`src/rtl/glb_ld_dma_sched.sv`:
```
// rtl/glb_ld_dma_sched.sv - GLB load DMA scheduler: nested-loop read address generator with burst gaps and repeat.
module glb_ld_dma_sched #(
  parameter int GLB_ADDR_WIDTH      = 22,
  parameter int BANK_DATA_WIDTH     = 64,
  parameter int LOOP_LEVEL          = 3,
  parameter int MAX_NUM_WORDS_WIDTH = 16,
  parameter int MAX_STRIDE_WIDTH    = 16
) (
  input  logic                                        clk,
  input  logic                                        rst_n,
  input  logic [1:0]                                  mode,
  input  logic                                        start_pulse,
  input  logic [GLB_ADDR_WIDTH-1:0]                   hdr_start_addr,
  input  logic [LOOP_LEVEL*MAX_NUM_WORDS_WIDTH-1:0]   hdr_range,
  input  logic [LOOP_LEVEL*MAX_STRIDE_WIDTH-1:0]      hdr_stride,
  input  logic [MAX_NUM_WORDS_WIDTH-1:0]              hdr_num_active_words,
  input  logic [MAX_NUM_WORDS_WIDTH-1:0]              hdr_num_inactive_words,
  output logic                                        rdrq_rd_en,
  output logic [GLB_ADDR_WIDTH-1:0]                   rdrq_rd_addr,
  input  logic                                        rdrq_ready,
  input  logic [BANK_DATA_WIDTH-1:0]                  rdrs_rd_data,
  input  logic                                        rdrs_rd_data_valid,
  output logic [BANK_DATA_WIDTH-1:0]                  stream_data,
  output logic                                        stream_data_valid,
  output logic                                        busy,
  output logic                                        done_pulse
);
  localparam int MW = MAX_NUM_WORDS_WIDTH;
  localparam int SW = MAX_STRIDE_WIDTH;
  localparam int AW = GLB_ADDR_WIDTH;
  localparam int PW = MW + SW;
  localparam logic [MW-1:0] ONE_W = 1;
  localparam logic [1:0] MODE_OFF = 2'b00;
  localparam logic [1:0] MODE_REPEAT = 2'b10;

  typedef enum logic [1:0] {IDLE, RUN, GAP, DONE} state_t;

  state_t                  state_q, state_d;
  logic [1:0]              mode_q, mode_d;
  logic [AW-1:0]           start_q, start_d;
  logic [LOOP_LEVEL*MW-1:0] range_q, range_d;
  logic [LOOP_LEVEL*SW-1:0] stride_q, stride_d;
  logic [MW-1:0]           active_q, active_d;
  logic [MW-1:0]           inactive_q, inactive_d;
  logic [MW-1:0]           burst_q, burst_d;
  logic [MW-1:0]           gap_q, gap_d;
  logic [MW-1:0]           itr_q [LOOP_LEVEL];
  logic [MW-1:0]           itr_d [LOOP_LEVEL];
  logic [MW-1:0]           itr_inc [LOOP_LEVEL];
  logic                    rd_en_q, rd_en_d;
  logic [AW-1:0]           addr_q, addr_d;
  logic                    done_q, done_d;
  logic                    busy_q, busy_d;
  logic [BANK_DATA_WIDTH-1:0] sdata_q, sdata_d;
  logic                    svalid_q, svalid_d;

  logic                    last_q, zero_q, hdr_zero, carry;
  logic [MW-1:0]           rng;
  logic [PW-1:0]           prod;
  logic [AW-1:0]           addr_acc;

  // Iterator increment with cascading wrap, plus pass-end and empty-range detection.
  always_comb begin
    last_q   = 1'b1;
    zero_q   = 1'b0;
    hdr_zero = 1'b0;
    carry    = 1'b1;
    rng      = '0;
    for (int i = 0; i < LOOP_LEVEL; i++) begin
      rng = range_q[i*MW +: MW];
      if (itr_q[i] != rng - ONE_W) last_q = 1'b0;
      if (rng == '0) zero_q = 1'b1;
      if (hdr_range[i*MW +: MW] == '0) hdr_zero = 1'b1;
      itr_inc[i] = itr_q[i];
      if (carry) begin
        if (itr_q[i] == rng - ONE_W) begin
          itr_inc[i] = '0;
        end else begin
          itr_inc[i] = itr_q[i] + ONE_W;
          carry      = 1'b0;
        end
      end
    end
  end

  always_comb begin
    state_d    = state_q;
    mode_d     = mode_q;
    start_d    = start_q;
    range_d    = range_q;
    stride_d   = stride_q;
    active_d   = active_q;
    inactive_d = inactive_q;
    burst_d    = burst_q;
    gap_d      = gap_q;
    rd_en_d    = rd_en_q;
    done_d     = 1'b0;
    for (int i = 0; i < LOOP_LEVEL; i++) itr_d[i] = itr_q[i];

    case (state_q)
      IDLE: begin
        if (start_pulse && mode != MODE_OFF) begin
          mode_d     = mode;
          start_d    = hdr_start_addr;
          range_d    = hdr_range;
          stride_d   = hdr_stride;
          active_d   = hdr_num_active_words;
          inactive_d = hdr_num_inactive_words;
          for (int i = 0; i < LOOP_LEVEL; i++) itr_d[i] = '0;
          burst_d    = '0;
          state_d    = RUN;
          rd_en_d    = !hdr_zero;
        end
      end
      RUN: begin
        if (zero_q) begin
          state_d = DONE;
          done_d  = 1'b1;
          rd_en_d = 1'b0;
        end else if (rd_en_q && rdrq_ready) begin
          for (int i = 0; i < LOOP_LEVEL; i++) itr_d[i] = itr_inc[i];
          if (last_q) begin
            state_d = DONE;
            done_d  = 1'b1;
            rd_en_d = 1'b0;
          end else if (active_q != '0 && inactive_q != '0 && burst_q == active_q - ONE_W) begin
            state_d = GAP;
            gap_d   = '0;
            burst_d = '0;
            rd_en_d = 1'b0;
          end else begin
            burst_d = burst_q + ONE_W;
          end
        end
      end
      GAP: begin
        if (gap_q == inactive_q - ONE_W) begin
          state_d = RUN;
          rd_en_d = 1'b1;
          gap_d   = '0;
        end else begin
          gap_d = gap_q + ONE_W;
        end
      end
      DONE: begin
        // The live mode input can cancel a repeating schedule at the pass boundary.
        if (mode_q == MODE_REPEAT && mode != MODE_OFF) begin
          state_d = RUN;
          for (int i = 0; i < LOOP_LEVEL; i++) itr_d[i] = '0;
          burst_d = '0;
          rd_en_d = !zero_q;
        end else begin
          state_d = IDLE;
        end
      end
      default: state_d = IDLE;
    endcase

    addr_acc = start_d;
    prod     = '0;
    for (int i = 0; i < LOOP_LEVEL; i++) begin
      prod     = PW'(itr_d[i]) * PW'(stride_d[i*SW +: SW]);
      addr_acc = addr_acc + AW'(prod);
    end
    addr_d = addr_acc;

    busy_d   = (state_d != IDLE);
    svalid_d = rdrs_rd_data_valid;
    sdata_d  = rdrs_rd_data_valid ? rdrs_rd_data : sdata_q;
  end

  always_ff @(posedge clk) begin
    if (!rst_n) begin
      state_q    <= IDLE;
      mode_q     <= '0;
      start_q    <= '0;
      range_q    <= '0;
      stride_q   <= '0;
      active_q   <= '0;
      inactive_q <= '0;
      burst_q    <= '0;
      gap_q      <= '0;
      for (int i = 0; i < LOOP_LEVEL; i++) itr_q[i] <= '0;
      rd_en_q    <= 1'b0;
      addr_q     <= '0;
      done_q     <= 1'b0;
      busy_q     <= 1'b0;
      sdata_q    <= '0;
      svalid_q   <= 1'b0;
    end else begin
      state_q    <= state_d;
      mode_q     <= mode_d;
      start_q    <= start_d;
      range_q    <= range_d;
      stride_q   <= stride_d;
      active_q   <= active_d;
      inactive_q <= inactive_d;
      burst_q    <= burst_d;
      gap_q      <= gap_d;
      for (int i = 0; i < LOOP_LEVEL; i++) itr_q[i] <= itr_d[i];
      rd_en_q    <= rd_en_d;
      addr_q     <= addr_d;
      done_q     <= done_d;
      busy_q     <= busy_d;
      sdata_q    <= sdata_d;
      svalid_q   <= svalid_d;
    end
  end

  assign rdrq_rd_en        = rd_en_q;
  assign rdrq_rd_addr      = addr_q;
  assign done_pulse        = done_q;
  assign busy              = busy_q;
  assign stream_data       = sdata_q;
  assign stream_data_valid = svalid_q;
endmodule

```
`config.mk`:
```
export PLATFORM = asap7
export DESIGN_NAME = glb_ld_dma_sched
export DESIGN_NICKNAME = d
export VERILOG_FILES = /design/src/rtl/glb_ld_dma_sched.sv
export SDC_FILE = /design/constraint.sdc
export NUM_CORES = 2
export LEC_CHECK = 0
export ABC_AREA = 1
export BUFFER_PORTS_ARGS = -buffer_cell BUFx2_ASAP7_75t_R
export CAP_MARGIN = 20
export CORE_MARGIN = 0.5
export CORE_UTILIZATION = 63
export CORNER = WC
export CTS_BUF_LIST = BUFx8_ASAP7_75t_R
export CTS_CLUSTER_DIAMETER = 30
export DETAILED_ROUTE_END_ITERATION = 7
export HOLD_SLACK_MARGIN = 2.0
export PLACE_DENSITY_LB_ADDON = 0.08
export SLEW_MARGIN = 20
export SYNTH_ARGS = -nofsm -noshare
export SYNTH_HDL_FRONTEND = slang
export SYNTH_SLANG_ARGS = --single-unit
```
`constraint.sdc`:
```
# times in ps, capacitances in fF
create_clock -name clk -period 2940 [get_ports clk]
set_input_delay 294 -clock clk [delete_from_list [all_inputs] [get_ports clk]]
set_output_delay 294 -clock clk [all_outputs]
set_load 2 [all_outputs]
```
==> metrics <==
status finished, final reports clean; routability cong. 0.657; setup TNS 0 ps; TritonCTS clock tree built; crit-path max cell delay 119 ps; Post-CTS Hold Fix Bufs 0; Reg area 94.5 sq um; Initial Utilization 0.634; DR WL/cell 2.20 microns; clk_skew 10.6 ps; crit path max fanout 17; leading cell type in the layout, fill and taps excluded INVx1; Placed Area 594 sq um; post-DP HPWL 10.6 mm; Design Area, Final 605 sq um; CTS buffer count 44; largest net degree at the start of global routing 74; Layout Nets 6141; synth unique cells 45; unrepaired setup endpoints after global routing false; HP Class flip-flop to flip-flop; total wire length 12.6 mm; antenna viol nets, final 0; Multi-input gate area 408 sq um; Final period util 0.880; setup ws final 354 ps; core area 916 sq um; share of post-route cells with drive strength above 1 0.276; pwr/cell area 581 nW/um^2; num ports 311; Synthesized Nets 6023; PostCTS Resize Cnt 0; asr flop ratio synth 0; die area 983 sq um; Mapped Area 581 sq um; WL M4 1.47 mm; CP Class flip-flop to flip-flop; yosys warns 2; Clock Tree Root BUFx8; die width 31.4 microns; cell taking the most area after synthesis FAx1; Final Hold Vio Count 0; DRT iter0 DRCs 818; H-tree depth 2; M3 wire length 6.65 mm; gr usage total 0.155; Ant. Diodes 0; worst skew pair latency 132 ps; clock-pin transition on the worst setup and hold timing paths 22 ps; FF+latch count, synth 324; total global routing overflow 0; # DRC 0; slew of the pin with the lowest slew margin 239 ps; slowest CP cell DFFHQNx1; crit path DAT 2693 ps; setup violators final 0; critical path endpoint category flip-flop; Area growth syn-to-layout 4.28%; Leak Pwr 7680 nW; clock tree buffer depth 3; vias in the first global route 37900; Mapped Cells 5283; Die Ht 31.4 microns; syn_area_per_cell 0.110 sq um; sequential area share after synthesis 0.163; top cells by area, synth FAx1, DFFHQNx1, NOR2x1, INVx1, XOR2x2; post-CTS setup buffer count 0; CP startpoint kind flip-flop; Cell Rows 112; Primary FF master, synth DFFHQNx1; WL M2 4.19 mm; vias per cell 6.96; worst IR drop on VDD 0.344 mV; Synth top area share 0.182; input/output buffers 310; Slew Limit Fails 0; slew margin rel. 0.252; most frequent cells in the layout INVx1, NOR2x1, FAx1, NAND2x1, BUFx2; first-pass GRT wire length 19.6 mm; Clock Sinks 324; Final min period 2586 ps; pre-CTS setup slack 370 ps; drt first pass iters 4; Fillers 5282; Vias 39800; max cap viols 0; Fmax achieved 387 MHz; worst endpoint required time 3047 ps; Final Total Pwr 0.000352 W
## registers in the layout (all words and copies together), names as in the netlist
register / flops
gap_q: 16
range_q: 48
stride_q: 48
state_q: 2
busy: 1
start_q: 22
rdrq_rd_en: 1
stream_data: 64
stream_data_valid: 1
inactive_q: 16
done_pulse: 1
mode_q: 2
active_q: 16
rdrq_rd_addr: 22
burst_q: 16
itr_q: 48
## final timing paths
path	startpoint	endpoint	slack (ps)	depth (start not counted)
worst max-delay path	range_q[32]	rdrq_rd_addr[21]	354	53
worst min-delay path	gap_q[5]	gap_q[5]	86	1
worst max register to register	range_q[32]	rdrq_rd_addr[21]	354	53
worst min register to register	gap_q[5]	gap_q[5]	86	1
## layout make-up
type	instances	area share
tap	281	0.0135
inverter	1319	0.0957
timing repair buffer	338	0.0415
multi-input combinational	3374	0.674
clock inverter	23	0.00265
clock buffer	56	0.0162
sequential	324	0.156
## where the power goes
group,total (W),internal [W],switching (W)
Clock,0.0000923,0.0000520,0.0000401
Combinational,0.000140,0.0000521,0.0000810
Sequential,0.000120,0.000114,0.00000544
## kinds of logic (layout without fill, tap and decap cells)
| family | Yosys count | in the layout | share of synthesized area |
|---|---|---|---|
| buffers and inverters | 1585 | 1736 | 0.134 |
| DFF | 324 | 324 | 0.163 |
| adders and majority gates | 528 | 528 | 0.184 |
| AOI/OAI and AO/OA | 789 | 789 | 0.145 |
| and+or+nand+nor | 1702 | 1702 | 0.275 |
| xor gates and xnor gates | 355 | 355 | 0.0982 |
## worst max-delay path: cells and delay by family (launching register included)
family          cells  cell delay [ps]
simple gates       18              707
compound gates     14              599
fa+ha+maj           7              589
buf+inv             9              285
xor+xnor            5              241
flops               1              119
## synthesized netlist by cell type, types with 8 or more instances
master       n
XNOR2x2     50
OR3x1       30
XOR2x2     298
AO32x1      15
NOR2x2      12
AND2x2     265
FAx1       519
OR5x1        8
OR2x2       62
INVx2        8
AND4x1      10
NOR3x1      35
BUFx2      253
NOR2x1     722
OA211x2     44
MAJx2        9
NAND2x2      9
AOI22x1      8
NAND3x1     68
OR4x1       20
AND3x1      86
DFFHQNx1   324
AOI21x1    115
AO21x1     143
OA21x2     323
INVx1     1309
NAND2x1    363
OAI21x1    120
## routing by layer
| metal | share of wire | global-route usage |
|---|---|---|
| M7 | 0 | 0 |
| M6 | 0.00056 | 0 |
| M5 | 0.020 | 0.0216 |
| M4 | 0.12 | 0.0428 |
| M3 | 0.53 | 0.340 |
| M2 | 0.33 | 0.346 |
## per-stage QoR
step / cells / hold WS, ps / utilization
6_report: 5715 / 86.3 / 0.661
5_1_grt: 5715 / 89.7 / 0.661
4_1_cts: 5715 / 87.4 / 0.661
3_5_place_dp: 5636 / 87.2 / 0.648
3_3_place_gp: 5636 / 85.8 / 0.648
2_1_floorplan: 5283 / 83.5 / -
(Power assumes the default switching activity.)
